[src/rtl/serpent_key_load_ctrl.sv]
// -----------------------------------------------------------------------------
// serpent_key_load_ctrl
//
// Loads XTS keys into the subkey RAM through key_schedule_slow. Two requesters
// (slot 0 = data key K1, slot 1 = tweak key K2) are arbitrated round-robin.
// The granted key is captured and handed to the schedule with a begin pulse.
// The streamed subkeys are then written into that slot's RAM half, at address
// {slot, index}.
//
// Ports
//   i_clk, i_rst               clock, synchronous active-high reset
//   i_req[1:0]                 level load request per slot, held until acked
//   i_key0, i_key1             slot keys, sampled on grant
//   o_ack[1:0]                 one-cycle grant pulse
//   o_busy                     high from grant until back in IDLE
//   o_slot_ready[1:0]          slot region holds a complete subkey set
//   o_error                    sticky timeout / bad-address flag, cleared on grant
//   o_ks_begin, o_ks_key       start pulse and key to the key schedule
//   i_ks_subkey/address/valid  subkey stream from the key schedule
//   o_ram_we/addr/wdata        subkey RAM write port (1-cycle registered)
//
// state   | meaning
// --------+----------------------------------------------------------------
// IDLE    | waiting for a request; RAM writes and schedule output ignored
// GRANT   | ack pulse, key captured, slot ready and error cleared
// START   | begin pulse to the schedule; write count and timer reset
// COLLECT | writing streamed subkeys until the set is complete or timeout
// -----------------------------------------------------------------------------
module serpent_key_load_ctrl #(
  parameter int NUM_SUBKEYS = 33,
  parameter int TIMEOUT     = 2047,
  parameter int ADDR_W      = 6
) (
  input  logic              i_clk,
  input  logic              i_rst,
  input  logic [1:0]        i_req,
  input  logic [255:0]      i_key0,
  input  logic [255:0]      i_key1,
  output logic [1:0]        o_ack,
  output logic              o_busy,
  output logic [1:0]        o_slot_ready,
  output logic              o_error,
  output logic              o_ks_begin,
  output logic [255:0]      o_ks_key,
  input  logic [127:0]      i_ks_subkey,
  input  logic [ADDR_W-1:0] i_ks_address,
  input  logic              i_ks_valid,
  output logic              o_ram_we,
  output logic [ADDR_W:0]   o_ram_addr,
  output logic [127:0]      o_ram_wdata
);

  localparam logic [1:0] S_IDLE    = 2'd0;
  localparam logic [1:0] S_GRANT   = 2'd1;
  localparam logic [1:0] S_START   = 2'd2;
  localparam logic [1:0] S_COLLECT = 2'd3;

  localparam int CNT_W = $clog2(NUM_SUBKEYS + 1);
  localparam int TMO_W = $clog2(TIMEOUT + 1);

  localparam logic [ADDR_W:0]  NUM_A    = (ADDR_W + 1)'(NUM_SUBKEYS);
  localparam logic [CNT_W-1:0] CNT_LAST = CNT_W'(NUM_SUBKEYS);
  // Down-counter loaded so that the abort is visible exactly TIMEOUT cycles
  // after the begin pulse.
  localparam logic [TMO_W-1:0] TMO_LOAD = TMO_W'(TIMEOUT - 1);

  logic [1:0]        r_state;
  logic              r_slot;
  logic              r_rr;       // slot preferred when both request
  logic [1:0]        r_ack;
  logic              r_busy;
  logic [1:0]        r_ready;
  logic              r_error;
  logic              r_ks_begin;
  logic [255:0]      r_key;
  logic [CNT_W-1:0]  r_cnt;
  logic [TMO_W-1:0]  r_tmo;
  logic              r_we;
  logic [ADDR_W:0]   r_addr;
  logic [127:0]      r_wdata;

  logic w_gnt_slot;
  logic w_in_range;
  logic w_done;
  logic w_timeout;
  logic w_collect;
  logic w_accept;
  logic w_bad;

  assign w_gnt_slot = (i_req == 2'b11) ? r_rr : i_req[1];
  assign w_in_range = ({1'b0, i_ks_address} < NUM_A);

  // The last write is on the RAM port in the cycle w_done is seen; completion
  // takes priority over a timeout landing in the same cycle.
  assign w_done    = (r_state == S_COLLECT) && (r_cnt == CNT_LAST);
  assign w_timeout = (r_state == S_COLLECT) && !w_done && (r_tmo == TMO_W'(1));
  assign w_collect = (r_state == S_COLLECT) && !w_done && !w_timeout;
  assign w_accept  = w_collect && i_ks_valid && w_in_range;
  assign w_bad     = w_collect && i_ks_valid && !w_in_range;

  always_ff @(posedge i_clk) begin
    if (i_rst) begin
      r_state    <= S_IDLE;
      r_slot     <= 1'b0;
      r_rr       <= 1'b0;
      r_ack      <= 2'b00;
      r_busy     <= 1'b0;
      r_ready    <= 2'b00;
      r_error    <= 1'b0;
      r_ks_begin <= 1'b0;
      r_key      <= '0;
      r_cnt      <= '0;
      r_tmo      <= '0;
      r_we       <= 1'b0;
      r_addr     <= '0;
      r_wdata    <= '0;
    end else begin
      r_ack      <= 2'b00;
      r_ks_begin <= 1'b0;
      r_we       <= w_accept;
      if (w_accept) begin
        r_addr  <= {r_slot, i_ks_address};
        r_wdata <= i_ks_subkey;
        r_cnt   <= r_cnt + CNT_W'(1);
      end
      if (w_bad) begin
        r_error <= 1'b1;
      end
      case (r_state)
        S_IDLE: begin
          if (|i_req) begin
            r_state             <= S_GRANT;
            r_slot              <= w_gnt_slot;
            r_rr                <= ~w_gnt_slot;
            r_ack               <= w_gnt_slot ? 2'b10 : 2'b01;
            r_key               <= w_gnt_slot ? i_key1 : i_key0;
            r_ready[w_gnt_slot] <= 1'b0;
            r_error             <= 1'b0;
            r_busy              <= 1'b1;
          end
        end
        S_GRANT: begin
          r_ks_begin <= 1'b1;
          r_state    <= S_START;
        end
        S_START: begin
          r_cnt   <= '0;
          r_tmo   <= TMO_LOAD;
          r_state <= S_COLLECT;
        end
        S_COLLECT: begin
          if (w_done) begin
            r_ready[r_slot] <= 1'b1;
            r_busy          <= 1'b0;
            r_state         <= S_IDLE;
          end else if (w_timeout) begin
            r_error <= 1'b1;
            r_busy  <= 1'b0;
            r_state <= S_IDLE;
          end else begin
            r_tmo <= r_tmo - TMO_W'(1);
          end
        end
        default: r_state <= S_IDLE;
      endcase
    end
  end

  assign o_ack        = r_ack;
  assign o_busy       = r_busy;
  assign o_slot_ready = r_ready;
  assign o_error      = r_error;
  assign o_ks_begin   = r_ks_begin;
  assign o_ks_key     = r_key;
  assign o_ram_we     = r_we;
  assign o_ram_addr   = r_addr;
  assign o_ram_wdata  = r_wdata;

endmodule

[config.mk]
export PLATFORM = asap7
export DESIGN_NAME = serpent_key_load_ctrl
export DESIGN_NICKNAME = d
export VERILOG_FILES = /design/src/rtl/serpent_key_load_ctrl.sv
export SDC_FILE = /design/constraint.sdc
export NUM_CORES = 1
export LEC_CHECK = 0
export BUFFER_PORTS_ARGS = -buffer_cell BUFx2_ASAP7_75t_R
export CORE_AREA = 1 1 34.8 35
export CORNER = TC
export DETAILED_ROUTE_END_ITERATION = 10
export DIE_AREA = 0 0 35.8 36
export HOLD_SLACK_MARGIN = 6.0
export MAX_ROUTING_LAYER = M5
export PLACE_DENSITY = 0.53
export SLEW_MARGIN = 25
export SYNTH_ARGS = -nofsm -noshare
export SYNTH_HDL_FRONTEND = slang
export SYNTH_SLANG_ARGS = --single-unit
export TNS_END_PERCENT = 1
[constraint.sdc]
# times in ps, capacitances in fF
create_clock -name i_clk -period 348 [get_ports i_clk]
set_clock_uncertainty 5 [all_clocks]
set_input_delay 104.4 -clock i_clk [delete_from_list [all_inputs] [get_ports i_clk]]
set_output_delay 104.4 -clock i_clk [all_outputs]
set_load 0.5 [all_outputs]
# Word-level counts from Yosys, hierarchy flattened
# Cells that the tools add are included.
totals:
  input_bits: 651
  word_cells: 88
  out_inout_bits: 399
  regBits: 420
classes:
  addsub: 2
  n_mux: 27
  bitwise_logic: 6
  n_reduce_logical: 23
  order_cmp: 5
  eq_ne: 11
ops:
  columns: ["operator", "n"]
  rows:
  - ["2-to-1 mux 256 bit", 1]
  - ["2-to-1 mux 11 bit", 2]
  - ["case mux 11 bit (2 select lines)", 1]
  - ["2-to-1 mux 2 bit", 6]
  - ["== test 11 x 1 -> 1 bit (second input constant)", 1]
  - ["2-to-1 mux 1 bit", 11]
  - ["subtractor 11 x 1 -> 11 bit (second input constant)", 1]
  - ["logical AND 1 bit", 9]
  - ["AND reduction 3 bit", 3]
  - ["inequality test 2 bit (second input constant)", 4]
  - ["case mux 2 bit (4 select lines)", 1]
  - ["adder 6 x 1 -> 6 bit (second input constant)", 1]
  - ["== test 2 bit (second input constant)", 3]
  - ["== test 6 bit (second input constant)", 1]
  - ["less-than comparator 6 bit (second input constant)", 1]
  - ["less-than comparator 1 x 2 -> 1 bit (second input constant)", 2]
  - ["case mux 1 bit (2 select lines)", 2]
  - ["case mux 2 bit (2 select lines)", 1]
  - ["AND reduction 2 bit", 2]
  - ["nonzero test 2 bit", 2]
  - ["OR reduction 2 bit", 2]
  - ["zero test 1 bit", 3]
  - ["inequality test 3 bit (second input constant)", 1]
  - ["inverter 1 bit", 3]
  - ["8 further kinds", 10]

# Logic depth before layout (Yosys ltp)
# Gate-level depths: netlist (run 1).
depth:
  ltp_word: 13
  ltp_mapped: 7
  ltp_nobuf: 5

# Worst setup path before layout (run 1)
# No wires, ideal clock.
synth_timing:
  path_type: "in2reg"
  start: "in i_ks_address[4]"
  end: "reg r_addr[1], in the netlist o_ram_addr[1]"
  path_slack_ps: 14.5
  cell_stages: 6
  required_ps: 336.2
  setup_time_ps: 6.8
  t_arrival_ps: 321.8
  n_path_buf: 2
  path_cell_list: "OR5x1 -> AO21x1 -> BUFx3 -> BUFx2 -> OR3x1 -> OA211x2"
synth_between:
  elab_chain_cells: 2
synth_lines:
  columns: ["element", "line_no", "text"]
  rows:
  - ["start: declaration", "46", "input logic [ADDR_W-1:0] i_ks_address,"]
  - ["less-than comparator 6 bit", "91", "assign w_in_range = ({1'b0, i_ks_address} < NUM_A);"]
  - ["logical AND 1 bit", "98", "assign w_accept = w_collect && i_ks_valid && w_in_range;"]
  - ["end signal: assignment", "122", "r_addr <= {r_slot, i_ks_address};"]
  - ["end: declaration", "79", "logic [ADDR_W:0] r_addr;"]
# No other way between the ends.
# A chain may end at the register's enable or synchronous reset.

# Worst setup path in the final report (run 1)
layout_timing:
  start: "reg r_state[1]"
  end: "reg r_key[47], in the netlist o_ks_key[47]"
layout_between:
  elab_chain_cells: 2
layout_lines:
  columns: ["element", "line_no", "text"]
  rows:
  - ["start: declaration", "67", "logic [1:0] r_state;"]
  - ["start signal: assignment", "103", "r_state <= S_IDLE;"]
  - ["start signal: assignment", "132", "r_state <= S_GRANT;"]
  - ["start signal: assignment", "144", "r_state <= S_START;"]
  - ["zero test 2 bit", "129", "case (r_state)"]
  - ["AND reduction 2 bit (no source line)", null, null]
  - ["end signal: assignment", "136", "r_key <= w_gnt_slot ? i_key1 : i_key0;"]
  - ["end: declaration", "75", "logic [255:0] r_key;"]
# No other way between the ends.

==> metrics, run 1 <==
Clk Latency, worst-skew pair 107 ps; # clock sinks 420; Fmax 3080 MHz; Post-synth top flop DFFHQNx1; Pwr Total 3.59 mW; synth unique cells 31; filler cell count 5141; cell taking the most area after synthesis DFFHQNx1; leakage power 337 nW; DIE AREA 1290 µm²; Setup WS post-layout 22.8 ps; Synth Register Bits 420; Initial Util 0.217; drc violations 0; Crit-path slowest cell DFFHQNx1; ANT nets after route 0; DRT iter0 DRCs 614; CP required 444 ps; synthesized netlist cell count 1748; global placer's final weighted congestion 0.701; area fraction of the dominant cell type after synthesis 0.495; crit-path cells NAND2x1 -> NOR2x1 -> AND2x2 -> BUFx6f -> BUFx24 -> AO222x2 -> BUFx2; Storage cell area 122 µm²; synthesized netlist net count 2399; Final Hold Fails 0; Slew Limit Fails 0; CTS Root Cell BUFx8; multi-input combinational cell area 93.9 µm²; worst slew pin tran 167 ps; Mapped Area 247 µm²; pin count of the biggest net entering global routing 86; input/output buffers 1049; chip width 35.8 µm; RSZ-0062 raised after global routing no; M4 wire len 1.54 mm; dpl hpwl 7.87 mm; gr ovfl total 0; Final Cycle Share 0.934; routed vias/inst 7.15; setup TNS 0 ps; Setup crit end kind register; max incr delay on CP 77 ps; kind of critical path register to register; post-CTS setup buffers 0; io pins 1050; area growth from synthesis to layout 42.2%; synth warn 1; DIE HEIGHT 36 µm; clk buf depth 3; Worst Reg-to-Reg Cells 7; Total GRT Usage 0.114; Tmin final 325 ps; DR pass1 iterations 5; share of cells above drive strength 1 0.635; slew margin rel. 0.478; Core ar. 1140 µm²; final std cells w/o fill 3224; Routed M2 length 3.56 mm; Critical Path Start Type register; H-tree depth 1; final setup violation count 0; antenna cells 0; Inserted Clock Buffers 26; placed cells 3025; asr flop ratio synth 0; cell depth of the worst hold path 2; final wirelength 10.0 mm; WL M3 3.97 mm; synth top area cells DFFHQNx1 50%, AO222x2 18%, INVx1 7.5%; Max Fanout on Critical Path 40; Max-Cap Viols 0; Final nets 3542; first-pass GRT wire length 13.8 mm; PD cells 10200 nW/µm²; outcome finished, final reports clean; vias in the first global route 20619; Peak VDD IR 3.76 mV; Avg WL per Cell 3.11 µm; Worst Hold Class input port to register; TritonCTS clock tree built; post-synthesis sequential area ratio 0.495; row cnt 125; CTS clk-pin slew, worst paths 21 ps; Syn Area/Cell 0.141 µm²; Critical Path AT 421 ps; Vias 23060; Post-Place Worst Slack -5.36 ps
through the flow:
stage	hold WS (ps)	area (µm²)	util
after floorplan	51.8	247	-
after global placement	55.7	330	0.289
after detailed placement	55.4	330	0.289
after CTS	6.03	352	0.309
after global routing	10.7	352	0.309
final	19.9	352	0.309
flip-flops by register name, indices dropped and copies added, names as in the netlist:
| register | cells |
|---|---|
| o_ram_addr | 7 |
| o_ks_key | 256 |
| r_state | 2 |
| o_ram_wdata | 128 |
| o_slot_ready | 2 |
| o_busy | 1 |
| r_cnt | 6 |
| r_rr | 1 |
| r_slot | 1 |
| o_ks_begin | 1 |
| o_ram_we | 1 |
| o_error | 1 |
| o_ack | 2 |
| r_tmo | 11 |
synth_stat cells, drive strengths merged (8+ instances only):
master	count
AND3	13
AND4	8
AO222	256
AND2	115
BUF	157
NAND2	11
OR4	8
DFFHQN	420
OA211	145
OR3	143
INV	424
AO21	13
per-layer routing:
metal,share of wire,GRT usage,vias up
M1,-,-,8542
M2,0.35,0.184,11856
M3,0.40,0.151,2015
M4,0.15,0.0542,647
M5,0.096,0.0493,0
M6,0,-,0
M7,0,-,-
cell families after synthesis:
group	after synthesis	synth area share
compound gates	438	0.268
flops	420	0.495
simple gates	309	0.112
buf+inv	581	0.125
area by class of cell:
class                   instances  area share
clock buffers                  40      0.0270
flip-flops and latches        420       0.348
multi-input cells             747       0.267
clock inverters                 8     0.00431
well taps                     313      0.0260
repair buffers               1272       0.274
inverters                     424      0.0529
worst max-delay path, delay by kind of cell (launching register included):
family                 cells  cell delay [ps]
and+or+nand+nor            3               94
DFF                        1               77
buffers and inverters      3               73
AOI/OAI and AO/OA          1               52
path summary, 6_finish.rpt:
| kind | from | to | slack, ps |
|---|---|---|---|
| setup reg to reg | r_state[1] | o_ks_key[47] | 23 |
| hold reg to reg | r_rr | r_rr | 55 |
| hold / removal | i_key0[242] | o_ks_key[242] | 20 |
| setup / recovery | r_state[1] | o_ks_key[47] | 23 |
layout by cell type (no fill, tap or decap), types with 7 or more instances in the layout:
cell	Yosys	layout
AND4x1	7	7
OR4x1	8	8
AO21x1	13	11
AND2x2	114	114
AND3x1	13	13
AO222x2	256	256
BUFx4f	0	7
OA211x2	145	145
BUFx3	9	33
DFFHQNx1	420	420
BUFx6f	7	36
NAND2x1	11	11
OR3x1	143	143
BUFx16f	0	23
BUFx2	140	1205
INVx1	424	423
repair_timing:
action	4_1_cts	5_1_grt
resized for setup	0	0
hold buffers	151	0
endpoints found under the setup margin	0	0
endpoints found under the hold margin	109	0
where the power goes:
| group | switching (mW) | total [mW] | internal, mW | leakage (nW) |
|---|---|---|---|---|
| Sequential | 0.0361 | 1.65 | 1.61 | 93.6 |
| Combinational | 0.352 | 0.809 | 0.457 | 227 |
| Clock | 0.554 | 1.13 | 0.575 | 15.6 |
| Total | 0.942 | 3.59 | 2.65 | 337 |
Note: power is estimated with default switching activity, not from simulation.
==> run 2, diff against run 1 <==
- CORE_AREA: 1 1 34.8 35 -> 1 1 34.6 34.8
- DIE_AREA: 0 0 35.8 36 -> 0 0 35.6 35.8
==> run 2 against run 1 <==
Via count down 1.3%. Global-route usage up 0.25 points. Count of clock-buffer cells in the layout down 3. Critical endpoint is now o_ram_wdata[61]. Wire length up 0.60%. Setup slack better by 5.4 ps. Largest cell class unchanged. First-iteration DRC count down 5.9%. Critical path type unchanged.
==> metrics, run 2 (synthesis gave the netlist of run 1 again) <==
Initial Util 0.220 (+0.00316); Final Hold Fails 0 (unchanged); max incr delay on CP 69 ps (-9 ps); final hold slack 19.5 ps (-0.391 ps); gr ovfl total 0 (unchanged); dpl hpwl 7.94 mm (+0.96%); slew margin rel. 0.490 (+0.0119); Avg WL per Cell 3.18 µm (+2.2%); Final Cell Area 349 µm² (-0.70%); drc violations 0 (unchanged); global placer's final weighted congestion 0.718 (+2.5%); DIE HEIGHT 35.8 µm (-0.56%); Max Fanout on Critical Path 39 (-2.5%); RSZ-0062 raised after global routing no; area growth from synthesis to layout 41.2%; switching share of power 0.259 (-0.00335); routing usage on M4 0.0541 (-0.000105); clk buf depth 3 (unchanged); Total GRT Usage 0.117 (+0.00254); Max-Cap Viols 0 (unchanged); Core ar. 1120 µm² (-1.4%); Sequential Power Share 0.459 (about the same); number of flip-flops in the largest register 256 (unchanged); Fmax 3130 MHz (+1.7%); Setup crit end kind register; Switch Pwr 0.932 mW (-1.0%); Peak VDD IR 3.83 mV (+1.9%); kind of critical path register to register; commonest cells after routing, fill and taps aside 1143 x BUFx2, 423 x INVx1, 420 x DFFHQNx1; Tmin final 320 ps (-5.37 ps); TritonCTS clock tree built; commonest non-fill, non-tap cell in the layout BUFx2; crit-path cells AND2x2 -> AND5x2 -> AO211x2 -> BUFx6f -> OR3x1 -> OA211x2; Setup WS post-layout 28.2 ps (+5.37 ps); input/output buffers 1049 (unchanged); PD cells 10300 nW/µm² (+0.96%); chip width 35.6 µm (-0.56%); vias in the first global route 20793 (+0.84%); H-tree depth 1 (unchanged); routed vias/inst 7.17 (+0.25%); Pwr Total 3.60 mW (+0.26%); Comb pwr share 0.224 (about the same); post-CTS setup buffers 0 (unchanged); pin count of the biggest net entering global routing 115 (+34%); CP required 430 ps (-13 ps); DRT iter0 DRCs 578 (-5.9%); Pint 2.66 mW (+0.71%); clock share of power 0.317 (+0.002); Post-Place Worst Slack -14.4 ps (-9.03 ps); leakage power 337 nW (about the same); M2 Usage GRT 0.192 (+0.00899); final setup violation count 0 (unchanged); io pins 1050 (unchanged); M3 Use GR 0.151 (about the same); DR pass1 iterations 4 (-1); Critical Path Start Type register; Post-DP Area 331 µm² (+0.52%); Inserted Clock Buffers 26 (unchanged); Critical Path AT 402 ps (-19 ps); outcome finished, final reports clean; Worst Hold Class input port to register; Vias 22753 (-1.3%); Final nets 3497 (-1.3%); CTS Root Cell BUFx8; worst slew pin tran 163 ps (-3.80 ps); # clock sinks 420 (unchanged); CTS clk-pin slew, worst paths 18 ps (-2 ps); Crit-path slowest cell DFFHQNx1; grt peak-use layer M2; ANT nets after route 0 (unchanged); final wirelength 10.1 mm (+0.60%); DIE AREA 1270 µm² (-1.1%); Slew Limit Fails 0 (unchanged); final design utilization 0.311 (+0.00231); row cnt 124 (-0.80%); Clk Latency, worst-skew pair 102 ps (-5 ps); share of cells above drive strength 1 0.629 (-0.00625); first-pass GRT wire length 13.8 mm (+0.62%); antenna cells 0 (unchanged); Final Cycle Share 0.919 (-0.0154)
[run 2: cell count changes in the layout (fill, tap and decap cells not counted), moves of 2 or more]
cell	delta
BUFx10	+5
BUFx2	-62
BUFx24	+2
BUFx3	+10
BUFx4f	-5
BUFx6f	+2
[run 2: final timing paths]
path / from / slack [ps] / cells past startpoint / end
setup / recovery: r_cnt[2] / 28 / 6 / o_ram_wdata[61]
hold / removal: i_key1[173] / 20 / 2 / o_ks_key[173]
setup reg to reg: r_cnt[2] / 28 / 6 / o_ram_wdata[61]
hold reg to reg: o_slot_ready[0] / 53 / 1 / o_slot_ready[0]
[run 2: metal layers]
layer | wire, µm | share of wire
M2 | 3670 | 0.36
M7 | 0 | 0
M4 | 1460 | 0.15
M6 | 0 | 0
M5 | 1040 | 0.10
M3 | 3920 | 0.39
[run 2: power groups by stage]
stage	combinational, mW	sequential, mW	clock [mW]
after detailed placement	0.787	1.70	0
after floorplan	0.441	1.70	0
after CTS	0.814	1.65	1.16
final	0.806	1.65	1.14
after global routing	0.851	1.65	1.20
after global placement	0.788	1.70	0
[run 2: metrics by stage]
stage                     setup TNS (ps)  cells
after CTS                              0   3172
after floorplan                        0   1748
after global routing                   0   3173
final                                  0   3173
after global placement             -1665   3038
after detailed placement           -1615   3038
[run 2: final cells by class]
cell class / instances / area (µm²)
Clock buffer: 37 / 9.68
Clock inverter: 7 / 1.17
Fill cell: 5125 / 774
Inverter: 424 / 18.6
Multi-Input combinational cell: 747 / 93.9
Sequential cell: 420 / 122
Tap cell: 311 / 9.07
Timing Repair Buffer: 1227 / 94.2
[run 2: timing repair]
action / in CTS / in global routing
resized for setup: 0 / 0
hold endpoints to repair: 59 / 0
hold buffers: 90 / 0
[run 2: critical path: cells and delay by family (launching register included)]
family	cells	cell delay, ps
DFF	1	69
buffers and inverters	1	34
AOI/OAI and AO/OA	2	70
and+or+nand+nor	3	106
==> run 3, diff against run 2 <==
- CORE_AREA: 1 1 34.6 34.8 -> 2.5 2.5 33.2 33.4
- DIE_AREA: 0 0 35.6 35.8 -> 0 0 35.7 35.9
- PLACE_DENSITY: 0.53 -> 0.59
- TNS_END_PERCENT: 1 -> 10
==> run 3 against run 2 <==
Sequential power barely moved. Sequential share of layout area rose by 1.0 points. Critical path depth unchanged. Hold slack better by 2.6 ps. Non-clock buffer count fell by 102. Cell count shrank 4.1%. Die area up 0.56%. Largest power group unchanged. Highest routed layer unchanged.
==> metrics, run 3 (synthesis gave the netlist of run 1 again) <==
outcome finished, final reports clean; slew margin rel. 0.556 (+0.0659); max incr delay on CP 66 ps (-3 ps); Sequential Power Share 0.465 (+0.006); Crit-path slowest cell DFFHQNx1; TritonCTS clock tree built; antenna cells 0 (unchanged); Final nets 3393 (-3.0%); Setup crit end kind register; ANT nets after route 0 (unchanged); filler cell count 4477 (-13%); area growth from synthesis to layout 37.2%; RSZ-0062 raised after global routing no; first-pass GRT wire length 14.8 mm (+6.8%); Worst Hold Class input port to register; vias in the first global route 19538 (-6.0%); clk buf depth 3 (unchanged); DR pass1 iterations 4 (unchanged); Clk Latency, worst-skew pair 98 ps (-4 ps); commonest non-fill, non-tap cell in the layout BUFx2; worst slew pin tran 142 ps (-21.1 ps); Worst Hold Launch i_key1[84]; row cnt 113 (-8.9%); Critical Path AT 401 ps (about the same); routed vias/inst 7.42 (+3.5%); kind of critical path register to register; Pint 2.65 mW (-0.52%); CP top delay family simple AND/OR/NAND/NOR gates; Max-Cap Viols 0 (unchanged); post-CTS setup buffers 0 (unchanged); CTS clk-pin slew, worst paths 20 ps (about the same); commonest cells after routing, fill and taps aside 1056 x BUFx2, 423 x INVx1, 420 x DFFHQNx1; Final Cycle Share 0.927 (+0.00818); setup TNS 0 ps (unchanged); hold path endpoint o_ks_key[84]; DIE HEIGHT 35.9 µm (+0.28%); Final Cell Area 339 µm² (-2.9%); final setup violation count 0 (unchanged); Final Hold Fails 0 (unchanged); Post-CTS Hold Fix Bufs 0 (-100%); Comb pwr share 0.217 (-0.007); H-tree depth 1 (unchanged); io pins 1050 (unchanged); Initial Util 0.265 (+0.0444); switching share of power 0.253 (-0.00617); Tmin final 323 ps (+2.85 ps); cell depth of the worst hold path 2 (unchanged); Peak VDD IR 4.24 mV (+11%); input/output buffers 1049 (unchanged); Worst R2R Setup Slack 25 ps (-3 ps); final wirelength 11.3 mm (+12%); Vias 22586 (-0.73%); DRT iter0 DRCs 654 (+13%); Slew Limit Fails 0 (unchanged); CP Depth 6 (unchanged); Post-DP Area 329 µm² (-0.77%); gr ovfl total 0 (unchanged); Worst Reg-to-Reg Cells 6 (unchanged); worst path bufs/invs 1 (unchanged); leakage power 325 nW (-3.3%); CP required 427 ps (-4 ps); worst reg2reg startpoint r_tmo[3]; PD cells 10500 nW/µm² (+1.6%); # clock sinks 420 (unchanged); Fmax 3100 MHz (-0.88%); R2R Path End o_ram_wdata[11]; Storage cell area 122 µm² (unchanged); share of cells above drive strength 1 0.615 (-0.0137); multi-input combinational cell area 93.9 µm² (unchanged); DIE AREA 1280 µm² (+0.56%); post_cts resized 0 (unchanged); pin count of the biggest net entering global routing 87 (-24%); clock share of power 0.318 (about the same); Inserted Clock Buffers 24 (-7.7%); Avg WL per Cell 3.70 µm (+16%); dpl hpwl 9.33 mm (+17%); chip width 35.7 µm (+0.28%); number of flip-flops in the largest register 256 (unchanged); CTS Root Cell BUFx8; Total GRT Usage 0.127 (+0.0105); Max Fanout on Critical Path 34 (-13%); global placer's final weighted congestion 0.671 (-6.5%); Switch Pwr 0.898 mW (-3.7%); drc violations 0 (unchanged); Critical Path Start Type register; final design utilization 0.363 (+0.0521); crit-path cells AND4x1 -> AND4x2 -> AO211x2 -> BUFx3 -> OR3x1 -> OA211x2; Core ar. 934 µm² (-17%)
run 3: metrics by stage:
step,hold slack [ps],setup WS (ps),cells,power [mW]
5_1_grt,12.7,15.7,3043,3.65
3_3_place_gp,53.8,-8.80,2999,2.47
2_1_floorplan,51.8,14.5,1748,2.14
6_report,22.1,25.4,3043,3.55
4_1_cts,8.75,8.79,3043,3.57
3_5_place_dp,54.1,-9.69,2999,2.47
run 3: cell type report:
type | count | area share
sequential | 420 | 0.361
tap | 283 | 0.0243
inverter | 424 | 0.0548
clock inverter | 4 | 0.000946
multi-input combinational | 747 | 0.277
timing repair buffer | 1125 | 0.252
clock buffer | 40 | 0.0298
run 3: power by group through the flow:
stage / clock network, mW / registers [mW] / logic, mW
CTS: 1.14 / 1.65 / 0.779
global placement: 0 / 1.70 / 0.776
floorplan: 0 / 1.70 / 0.441
global route: 1.19 / 1.65 / 0.812
finish: 1.13 / 1.65 / 0.769
detailed placement: 0 / 1.70 / 0.775
run 3: worst max path at each step:
stage / start / end / slack [ps]
after floorplan: i_ks_address[4] / o_ram_addr[1] / 14
after global placement: i_ks_address[4] / o_ram_wdata[68] / -9
after detailed placement: i_ks_address[4] / o_ram_wdata[0] / -10
after CTS: o_slot_ready[1] / o_slot_ready[1] / 9
after global routing: r_tmo[0] / o_ram_wdata[11] / 16
final: r_tmo[3] / o_ram_wdata[11] / 25
run 3: routing by layer:
| metal | global-route usage | up-vias | routed length, µm | share of wire |
|---|---|---|---|---|
| M7 | - | - | 0 | 0 |
| M1 | - | 8242 | - | - |
| M6 | - | 0 | 0 | 0 |
| M3 | 0.159 | 2033 | 4150 | 0.37 |
| M4 | 0.0834 | 611 | 2100 | 0.19 |
| M5 | 0.0586 | 0 | 1280 | 0.11 |
| M2 | 0.189 | 11700 | 3730 | 0.33 |
